$ cat config.mk
export PLATFORM = ihp-sg13g2
export DESIGN_NAME = data_sram_bridge
export DESIGN_NICKNAME = d
export VERILOG_FILES = /design/src/rtl/data_sram_bridge.sv
export SDC_FILE = /design/constraint.sdc
export NUM_CORES = 1
export LEC_CHECK = 0
export ABC_AREA = 1
export BUFFER_PORTS_ARGS = -buffer_cell sg13g2_buf_2
export CORE_UTILIZATION = 46
export CTS_BUF_LIST = sg13g2_buf_2 sg13g2_buf_4 sg13g2_buf_8
export CTS_CLUSTER_SIZE = 5
export DETAILED_ROUTE_END_ITERATION = 6
export GPL_TIMING_DRIVEN = 0
export HOLD_SLACK_MARGIN = 0.03
export PLACE_DENSITY = 0.89
export SKIP_LAST_GASP = 1
export SLEW_MARGIN = 40
export SYNTH_ARGS = -nofsm -noshare
export SYNTH_HDL_FRONTEND = slang
export SYNTH_SLANG_ARGS = --single-unit
export TNS_END_PERCENT = 100
$ cat constraint.sdc
create_clock -name clk -period 2.8 [get_ports clk]
set_input_delay 0.42 -clock clk [delete_from_list [all_inputs] [get_ports clk]]
set_output_delay 0.42 -clock clk [all_outputs]
set_load 0.05 [all_outputs]
$ cat src/rtl/data_sram_bridge.sv
// data_sram_bridge: connects the M-stage load/store port to an sram-like
// data master. It holds at most one transaction in flight and asks the
// hazard unit to stall the pipeline until the load data comes back.
// Optional build macro: DATA_BRIDGE_KSEG_MAP_EN. When it is defined,
// kseg0/kseg1 addresses (addr[31:30] == 2'b10) map to physical addresses
// by clearing addr[31:29].
module data_sram_bridge (
    input  logic        clk,
    input  logic        rst,
    input  logic        mem_en,
    input  logic [3:0]  mem_wen,
    input  logic [1:0]  mem_size,
    input  logic [31:0] mem_addr,
    input  logic [31:0] mem_wdata,
    input  logic        flush_ex,
    input  logic        longest_stall,
    output logic [31:0] mem_rdata,
    output logic        stall_mem,
    output logic        data_req,
    output logic        data_wr,
    output logic [1:0]  data_size,
    output logic [31:0] data_addr,
    output logic [31:0] data_wdata,
    input  logic        data_addr_ok,
    input  logic        data_data_ok,
    input  logic [31:0] data_rdata
);

    typedef enum logic [1:0] {IDLE, ADDR, DATA, HOLD} state_t;

    state_t      state_q, state_d;
    logic        req_wr_q, req_wr_d;
    logic [1:0]  req_size_q, req_size_d;
    logic [31:0] req_addr_q, req_addr_d;
    logic [31:0] req_wdata_q, req_wdata_d;
    logic [31:0] rdata_buf_q, rdata_buf_d;

    logic        start;
    logic        in_wr;
    logic [1:0]  in_size;
    logic [31:0] in_addr;

    // Virtual-to-physical mapping applied to the address taken at issue
    function automatic logic [31:0] map_addr(input logic [31:0] a);
`ifdef DATA_BRIDGE_KSEG_MAP_EN
        map_addr = (a[31:30] == 2'b10) ? {3'b000, a[28:0]} : a;
`else
        map_addr = a;
`endif
    endfunction

    // Issue qualification and request fields taken straight from the pipeline.
    // Gating start with rst keeps data_req and stall_mem low while in reset.
    always_comb begin
        start   = (state_q == IDLE) & mem_en & ~flush_ex & ~rst;
        in_wr   = |mem_wen;
        in_size = (mem_size == 2'd3) ? 2'd2 : mem_size;
        in_addr = map_addr(mem_addr);
    end

    // Next-state logic and capture of the request and the returned load data
    always_comb begin
        state_d     = state_q;
        req_wr_d    = req_wr_q;
        req_size_d  = req_size_q;
        req_addr_d  = req_addr_q;
        req_wdata_d = req_wdata_q;
        rdata_buf_d = rdata_buf_q;
        case (state_q)
            IDLE: begin
                if (start) begin
                    req_wr_d    = in_wr;
                    req_size_d  = in_size;
                    req_addr_d  = in_addr;
                    req_wdata_d = mem_wdata;
                    state_d     = data_addr_ok ? DATA : ADDR;
                end
            end
            // A data_ok seen here cannot belong to this request, so it is ignored
            ADDR: begin
                if (data_addr_ok) state_d = DATA;
            end
            DATA: begin
                if (data_data_ok) begin
                    rdata_buf_d = data_rdata;
                    state_d     = longest_stall ? HOLD : IDLE;
                end
            end
            // Pipeline is frozen by another source; keep the load data until it moves
            HOLD: begin
                if (!longest_stall) state_d = IDLE;
            end
            default: state_d = IDLE;
        endcase
    end

    // State and capture registers; reset can abort a transaction at any point
    always_ff @(posedge clk or posedge rst) begin
        if (rst) begin
            state_q     <= IDLE;
            req_wr_q    <= 1'b0;
            req_size_q  <= 2'd0;
            req_addr_q  <= 32'd0;
            req_wdata_q <= 32'd0;
            rdata_buf_q <= 32'd0;
        end else begin
            state_q     <= state_d;
            req_wr_q    <= req_wr_d;
            req_size_q  <= req_size_d;
            req_addr_q  <= req_addr_d;
            req_wdata_q <= req_wdata_d;
            rdata_buf_q <= rdata_buf_d;
        end
    end

    // Master request: live fields on the issue cycle, captured fields while
    // waiting for addr_ok so they stay stable whatever the pipeline does
    always_comb begin
        data_req = start | (state_q == ADDR);
        if (state_q == IDLE) begin
            data_wr    = in_wr;
            data_size  = in_size;
            data_addr  = in_addr;
            data_wdata = mem_wdata;
        end else begin
            data_wr    = req_wr_q;
            data_size  = req_size_q;
            data_addr  = req_addr_q;
            data_wdata = req_wdata_q;
        end
    end

    // Pipeline side: stall until data_ok, forward the data in that same cycle
    always_comb begin
        stall_mem = start | (state_q == ADDR) | ((state_q == DATA) & ~data_data_ok);
        mem_rdata = ((state_q == DATA) & data_data_ok) ? data_rdata : rdata_buf_q;
    end

endmodule
Word level (Yosys, flattened, before mapping)
Index checks and enable logic that the tools add are counted.
{ "totals": {"register_bits": 101, "input_bits": 109, "word_cells": 42} }
{ "classes": {"eq_ne": 8, "mux": 13, "bitwise_logic": 10, "n_reduce_logical": 5} }
{ "ops": {"columns": ["operator", "n"], "rows": [
  ["two-way mux 32 bit", 3],
  ["two-way mux 2 bit", 8],
  ["inequality test 2 bit (second input constant)", 4],
  ["case mux 2 bit (4 select lines)", 1],
  ["== test 2 bit (second input constant)", 3],
  ["bitwise AND 1 bit", 5],
  ["AND reduction 2 bit", 2],
  ["AND reduction 4 bit", 1],
  ["OR reduction 4 bit", 1],
  ["NOT 1 bit", 3],
  ["== test 2 x 1 -> 1 bit (second input constant)", 1],
  ["logical NOT 2 bit", 1],
  ["OR 1 bit", 2],
  ["two-way mux 1 bit", 1]
]} }

Logic depth before layout (Yosys ltp)
Gate-level depths: netlist (run 1).
{ "depth": {"word_depth": 6, "depth_mapped": 7, "depth_no_buf": 6} }

Least setup slack after synthesis (run 1)
OpenSTA, ideal clock, no wires.
{ "synth_timing": {"kind": "input to output", "start": "in rst", "end": "out stall_mem", "t_arrival_ps": 2941, "path_slack_ps": -561, "path_stages": 4, "path_buffers": 0, "path_cell_list": "inv_1 -> nand3_1 -> a21oi_1 -> or2_1"} }
{ "synth_between": {"elab_chain_len": 4} }
{ "synth_rtl": {"columns": ["element", "line", "source"], "rows": [
  ["from (decl)", "9", "input logic rst,"],
  ["NOT 1 bit", "55", "start = (state_q == IDLE) & mem_en & ~flush_ex & ~rst;"],
  ["bitwise AND 1 bit", "55", null],
  ["OR 1 bit", null, null],
  ["net data_req", "19", "output logic data_req,"],
  ["OR 1 bit", "135", "stall_mem = start | (state_q == ADDR) | ((state_q == DATA) & ~data_data_ok);"],
  ["to (decl)", "18", "output logic stall_mem,"]
]} }
The timed path passes the listed nets, and every way through them passes these cells.

Worst setup path in the final report (run 1)
{ "layout_timing": {"start": "reg state_q[0]", "end": "out data_addr[24]"} }
{ "layout_between": {"elab_chain_len": 2} }
{ "layout_rtl": {"columns": ["element", "line", "source"], "rows": [
  ["from (decl)", "31", "state_t state_q, state_d;"],
  ["from (signal assigned)", "107", "state_q <= state_d;"],
  ["logical NOT 2 bit", "120", "if (state_q == IDLE) begin"],
  ["two-way mux 32 bit", "120", null],
  ["to (decl)", "22", "output logic [31:0] data_addr,"]
]} }
No other way between the ends.

==> results.md, run 1 <==
* Vias in the first global route at 4743
* Violated checks: fanout limit
* Worst EP arrival at between 1.5 and 2 ns
* Root Driver: buf_4
* GP Congestion at between 0.5 and 0.6
* Count of final setup violators at 0
* WP data required at 2.38 ns
* Post-synthesis sequential area ratio at 0.561
* Drt drc at 0
* Num CTS Buffers at 17
* RSZ-0062 raised after global routing: false
* Power density cells at 666 nW/um^2
* P_leak at between 500 and 600 nW
* Pin count of the biggest net entering global routing at 17
* Comb pwr share at 0.498
* Post-synth top area cell: dfrbpq_1
* Grt ovf at 0
* Avg Inst Size Synth at between 15 and 20 um^2
* Critical path capture point type: primary output
* Clock group share of total power at 0.105
* Number of antenna violations at the first check in global routing at 0
* Startpoint Class: register
* Final wirelength at 21600 um
* Delay-heaviest family, CP: buffers and inverters
* Core Region at between 15000 and 20000 um^2
* Fin Setup TNS at 0 ns
* Most area-consuming cells after synthesis: dfrbpq_1 56%, a21oi_1 7.0%, o21ai_1 7.0%, mux2_1 6.6%, nand2_1 6.5%
* Via count at 4487
* Clk pin slew, worst setup/hold paths at roughly 0.040 ns
* Die H at about 170 um
* Max-slew violations at 0
* Place WS at between 0.7 and 0.8 ns
* Synth Cell Area at 8830 um^2
* Reg2reg end: req_wdata_q[13]
* Rows at 36
* Post-layout min period at approximately 2.4 ns
* Num ports at 210
* Netlist cell types at 19
* Max-fanout violation count at 1
* Number of clock sinks at 101
* CP bufs+invs at 8
* Final WS setup at between 0.3 and 0.4 ns
* Die Area at approximately 30000 um^2
* Cells on worst reg2reg path at 9
* Max_cap viols at 0
* Hold Path End: req_wdata_q[4]
* Routed wire length per instance at 26.2 um
* Global-route wire length before repair at ~33000 um
* Dpl cell area at 11100 um^2
* CTS tree: done
* Final worst path period share at 0.858
* # port buffers at roughly 210
* Yosys warning count at 1
* Crit-path max cell delay at about 0.23 ns
* Top-area cell type share of the netlist area at 0.561
* Critical-path cell list: buf_4, nor2_2, buf_4, buf_1, buf_8, buf_1, buf_2, buf_1, a21oi_1, buf_2
* Clk Latency, worst-skew pair at about 0.33 ns
* Min Hold Slack at ~0.28 ns
* First DRT Iteration DRCs at ~210
* Max-slew headroom at 0.874
* CTS H-Tree Depth at 4
* Nets at just over 900
* Final ANT Viol Nets at 0
* Outcome: complete, but fails checks
* Sequential share of power at 0.398
* R2R Setup Slk at 1.33 ns
* Slew @ Worst Pin at 0.315 ns
* Int Pwr at about 4.5 mW
* First-pass iteration count of the detailed router at 4
* Reg2reg start: state_q[0]
* Post-CTS setup buffers at 0
* Syn Inst Count at between 500 and 600
* Area delta synth->final at 30.7%
* Switch share at 0.420
* Syn nets at roughly 650
* HPWL Detailed at 17400 um
* FF+latch count, synth at 101
* Worst hold path type: in2reg
* N_diodes at 0
* Fmax at about 0.42 GHz
* Final hold violation count at 0
* Fin util at 0.613
* TAP cells at 0
* Layout cell share with drive strength beyond 1 at 0.322
* Post-CTS Hold Buffers at 0
* Critical path type: reg2out
* Crit-path max FO at 8
* Critical path origin: state_q[0]
* WHS Path Cells at 3
* Hold Path Origin: mem_wdata[4]
* Layout Skew at roughly 0.0035 ns
* Fin area at between 10000 and 15000 um^2
* VDD IR-drop max at 19.6 mV
* CP dominant cell by count: buf_1
* Net switching power at about 3.2 mW
* Max stage delay cell, worst path: buf_1
* Initial Util at 0.469
* GRT Total Usage at 0.0954
* Die width at between 150 and 200 um
* Vias/cell at between 5 and 6
* CTS max path bufs at 2
* Post_cts resized at 0
-- worst max-delay path by stage --
stage                               end  slack (ns)  depth (start not counted)
after detailed placement  data_addr[30]        0.71                         10
after global routing      data_addr[30]        0.16                         10
final                     data_addr[24]        0.40                         10
after CTS                 data_addr[30]        0.33                         10
after global placement        stall_mem        0.15                          6
after floorplan               stall_mem        0.27                          4
-- registers in the layout (all words and copies together) (netlist names) --
signal       cells
req_wdata_q     32
req_wr_q         1
req_size_q       2
state_q          2
req_addr_q      32
rdata_buf_q     32
-- cell families after synthesis --
group                  synth area share
muxes                            0.0658
DFF                               0.561
and+or+nand+nor                   0.137
buffers and inverters            0.0954
AOI/OAI and AO/OA                 0.141
-- power by group through the flow --
stage,combinational [mW],clock (mW),sequential (mW)
2_1_floorplan,2.68,0,3.02
3_3_place_gp,3.69,0,3.06
3_5_place_dp,3.84,0,3.07
4_1_cts,3.85,0.827,3.06
5_1_grt,4.07,0.888,3.09
6_report,3.82,0.805,3.05
-- stage by stage --
step | power (mW) | cells
2_1_floorplan | 5.70 | 538
3_3_place_gp | 6.75 | 747
3_5_place_dp | 6.90 | 797
4_1_cts | 7.73 | 825
5_1_grt | 8.05 | 825
6_report | 7.68 | 825
-- cell usage in the layout (no fill, tap or decap) --
master / synthesis / final
buf_1: 0 / 50
or2_1: 1 / 1
buf_2: 20 / 229
inv_2: 1 / 2
a22oi_1: 1 / 1
nand2_2: 1 / 1
inv_1: 71 / 81
buf_8: 7 / 23
nor2_2: 2 / 2
mux2_1: 32 / 32
nor3_1: 1 / 1
nor2_1: 71 / 71
buf_4: 7 / 8
nor3_2: 1 / 1
nand3_1: 4 / 4
nand2_1: 79 / 79
a21oi_1: 68 / 68
nor2b_1: 2 / 2
dfrbpq_1: 101 / 101
o21ai_1: 68 / 68
-- cells in the mapped netlist, drive strengths merged --
cell type and count:
a21oi 68, o21ai 68, mux2 32, nor2b 2
nor3 2, dfrbpq 101, inv 72, or2 1
nand3 4, nor2 73, nand2 80, a22oi 1
buf 34
-- layout make-up --
| cell class | count | area, um^2 |
|---|---|---|
| Clock inverter | 11 | 59.9 |
| Buffer | 34 | 448 |
| Fill cell | 1002 | 7270 |
| Sequential cell | 101 | 4950 |
| Inverter | 72 | 396 |
| Timing Repair Buffer | 259 | 2260 |
| Multi-Input combinational cell | 331 | 3040 |
| Clock buffer | 17 | 392 |
-- layer usage --
metal   share of wire  GRT usage  up-vias  routed length [um]
Metal5         0.0011          0        -                  23
Metal4          0.019          0        4                 420
Metal3           0.41      0.141       67                8790
Metal2           0.57      0.254     2043               12400
Metal1              -          -     2373                   -
-- worst reg2reg max path, stage delays in order, from the launching register on --
cell and delay [ns]:
dfrbpq_1 0.18, buf_4 0.11, nor2_2 0.05, nand2_1 0.05, buf_4 0.13, buf_8 0.10, buf_1 0.27, buf_4 0.20
buf_1 0.19, o21ai_1 0.09
(Power assumes the default switching activity.)
==> run 2, diff against run 1 <==
--- a/config.mk
+++ b/config.mk
@@ -7,13 +7,13 @@
 export LEC_CHECK = 0
 export ABC_AREA = 1
 export BUFFER_PORTS_ARGS = -buffer_cell sg13g2_buf_2
-export CORE_UTILIZATION = 46
+export CORE_UTILIZATION = 27
 export CTS_BUF_LIST = sg13g2_buf_2 sg13g2_buf_4 sg13g2_buf_8
 export CTS_CLUSTER_SIZE = 5
 export DETAILED_ROUTE_END_ITERATION = 6
 export GPL_TIMING_DRIVEN = 0
 export HOLD_SLACK_MARGIN = 0.03
-export PLACE_DENSITY = 0.89
+export PLACE_DENSITY = 0.61
 export SKIP_LAST_GASP = 1
 export SLEW_MARGIN = 40
 export SYNTH_ARGS = -nofsm -noshare
==> results.md, run 2 (synthesized netlist as in run 1, its figures left out) <==
* Outcome: complete, but fails checks
* Violated checks: fanout limit
* Count of final setup violators at 0 (unchanged)
* Critical path capture point type: primary output
* Most frequent cells in the layout: 229 x buf_2, 101 x dfrbpq_1, 81 x inv_1
* Cells on worst reg2reg path at 9 (unchanged)
* Place WS at 0.601 ns (-0.107 ns)
* Via count at 4427 (-1.3%)
* GP Congestion at 0.551 (-2.7%)
* Switch share at 0.421 (+0.000689)
* Clk Latency, worst-skew pair at 0.24 ns (-0.09 ns)
* WP data required at 2.38 ns (about the same)
* Layout Skew at 0.0102 ns (+0.00677 ns)
* Power density cells at 668 nW/um^2 (+0.39%)
* Drt drc at 0 (unchanged)
* Int Pwr at 4.47 mW (+0.33%)
* Die H at 216 um (+24%)
* Metal4 routed WL at 190 um (-55%)
* Post-CTS Hold Buffers at 0 (unchanged)
* Sequential share of power at 0.394 (-0.004)
* # port buffers at 209 (unchanged)
* Fillers at 2117 (+110%)
* P_leak at 1340 nW (+150%)
* Post_cts resized at 0 (unchanged)
* Number of antenna violations at the first check in global routing at 0 (unchanged)
* N_diodes at 0 (unchanged)
* Comb pwr share at 0.497 (about the same)
* Rows at 47 (+31%)
* Slew @ Worst Pin at 0.298 ns (-0.0170 ns)
* Vias/cell at 5.37 (-1.3%)
* Critical path origin: state_q[0]
* Pin count of the biggest net entering global routing at 17 (unchanged)
* Post-CTS setup buffers at 0 (unchanged)
* First DRT Iteration DRCs at 181 (-15%)
* Area delta synth->final at 30.8% (about the same)
* Final worst path period share at 0.845 (-0.0131)
* Critical path type: reg2out
* Crit-path max cell delay at 0.26 ns (+0.03 ns)
* Final wirelength at 23700 um (+9.6%)
* Max-slew headroom at 0.881 (+0.00678)
* Routed wire length per instance at 28.8 um (+9.6%)
* Num ports at 210 (unchanged)
* Worst EP arrival at 1.95 ns (-0.03 ns)
* Vias in the first global route at 4796 (+1.1%)
* Nets at 925 (unchanged)
* Regs by FF count: rdata_buf_q: 32 flops, req_addr_q: 32 flops, req_wdata_q: 32 flops
* Max-fanout violation count at 1 (unchanged)
* Max-slew violations at 0 (unchanged)
* Commonest non-fill, non-tap cell in the layout: buf_2
* Post-route Metal2 wirelength at 12900 um (+4.3%)
* CTS max path bufs at 2 (unchanged)
* Delay-heaviest family, CP: buffers and inverters
* RSZ-0062 raised after global routing: false
* Worst hold path type: reg2reg
* VDD IR-drop max at 9.40 mV (-52%)
* Global-route wire length before repair at 34200 um (+4.0%)
* Grt ovf at 0 (unchanged)
* DR WL Metal3 at 10600 um (+21%)
* Number of clock sinks at 101 (unchanged)
* TAP cells at 0 (unchanged)
* Reg2reg start: state_q[0]
* HPWL Detailed at 19100 um (+9.5%)
* Max stage delay cell, worst path: buf_1
* Die Area at 46600 um^2 (+55%)
* Final hold violation count at 0 (unchanged)
* Num CTS Buffers at 17 (unchanged)
* Fin Setup TNS at 0 ns (unchanged)
* Core Region at 32100 um^2 (+70%)
* Post-layout min period at 2.37 ns (-0.0367 ns)
* Clock group share of total power at 0.109 (+0.004)
* Die width at 216 um (+24%)
* CP endpoint: data_size[0]
* GRT Total Usage at 0.0671 (-0.0283)
* Max_cap viols at 0 (unchanged)
* Layout cell share with drive strength beyond 1 at 0.322 (unchanged)
* First-pass iteration count of the detailed router at 4 (unchanged)
* Stages on worst setup path at 10 (unchanged)
* Critical-path cell list: buf_4, nor2_2, buf_4, buf_1, buf_8, buf_1, buf_2, buf_1, a21oi_1, buf_2
* CP dominant cell by count: buf_1
* CTS tree: done
* Fmax at 0.423 GHz (+1.5%)
* Startpoint Class: register
* Clk pin slew, worst setup/hold paths at 0.04 ns (about the same)
* R2R Setup Slk at 1.35 ns (+0.02 ns)
* Final ANT Viol Nets at 0 (unchanged)
* Root Driver: buf_8
* CTS H-Tree Depth at 4 (unchanged)
* Reg2reg end: req_wdata_q[14]
* CP bufs+invs at 8 (unchanged)
* Crit-path max FO at 8 (unchanged)
* Net switching power at 3.25 mW (+0.63%)
* Initial Util at 0.275 (-0.194)
* Final WS setup at 0.433 ns (+0.0367 ns)
==> run 2: stage by stage <==
step / hold slack [ns] / utilization / cells / power, mW / area, um^2
floorplan: 0.268 / - / 538 / 5.70 / 8830
global placement: 0.278 / 0.334 / 747 / 6.83 / 10700
detailed placement: 0.281 / 0.346 / 797 / 6.94 / 11100
CTS: 0.292 / 0.360 / 825 / 7.80 / 11500
global route: 0.300 / 0.360 / 825 / 8.12 / 11500
finish: 0.289 / 0.360 / 825 / 7.72 / 11500
==> run 2: cell type report <==
class / instances / area, um^2 / share of cell area
flip-flops and latches: 101 / 4950 / 0.429
multi-input cells: 331 / 3040 / 0.263
plain buffers: 34 / 448 / 0.0388
clock buffers: 17 / 401 / 0.0347
repair buffers: 259 / 2260 / 0.196
inverters: 72 / 396 / 0.0343
clock inverters: 11 / 59.9 / 0.00519
==> run 2: routing by layer <==
metal   track usage  vias to the layer above  part of all wire
Metal2        0.163                     2026              0.54
Metal3        0.110                       36              0.45
Metal5            0                        -                 0
Metal1            -                     2365                 -
Metal4            0                        0            0.0080
==> run 2: how the worst min path moves through the flow <==
stage	to	cells after the start	slack [ns]	from
3_5_place_dp	req_addr_q[17]	2	0.28	req_addr_q[17]
4_1_cts	req_addr_q[0]	2	0.29	req_addr_q[0]
5_1_grt	req_addr_q[0]	2	0.30	req_addr_q[0]
2_1_floorplan	req_size_q[0]	2	0.27	req_size_q[0]
3_3_place_gp	req_wdata_q[31]	2	0.28	req_wdata_q[31]
6_report	req_wdata_q[16]	2	0.29	req_wdata_q[16]
==> run 2: power by group through the flow <==
stage / Sequential [mW] / Combinational [mW] / Clock (mW)
after global routing: 3.08 / 4.12 / 0.926
after detailed placement: 3.05 / 3.89 / 0
after CTS: 3.04 / 3.89 / 0.873
after floorplan: 3.02 / 2.68 / 0
after global placement: 3.06 / 3.77 / 0
final: 3.04 / 3.84 / 0.843
==> run 2: worst reg2reg max path, stage by stage, from the launching register on <==
cell	delay, ns
dfrbpq_1	0.18
buf_4	0.11
nor2_2	0.04
nand2_1	0.04
buf_4	0.13
buf_8	0.10
buf_1	0.25
buf_4	0.19
buf_1	0.19
o21ai_1	0.09
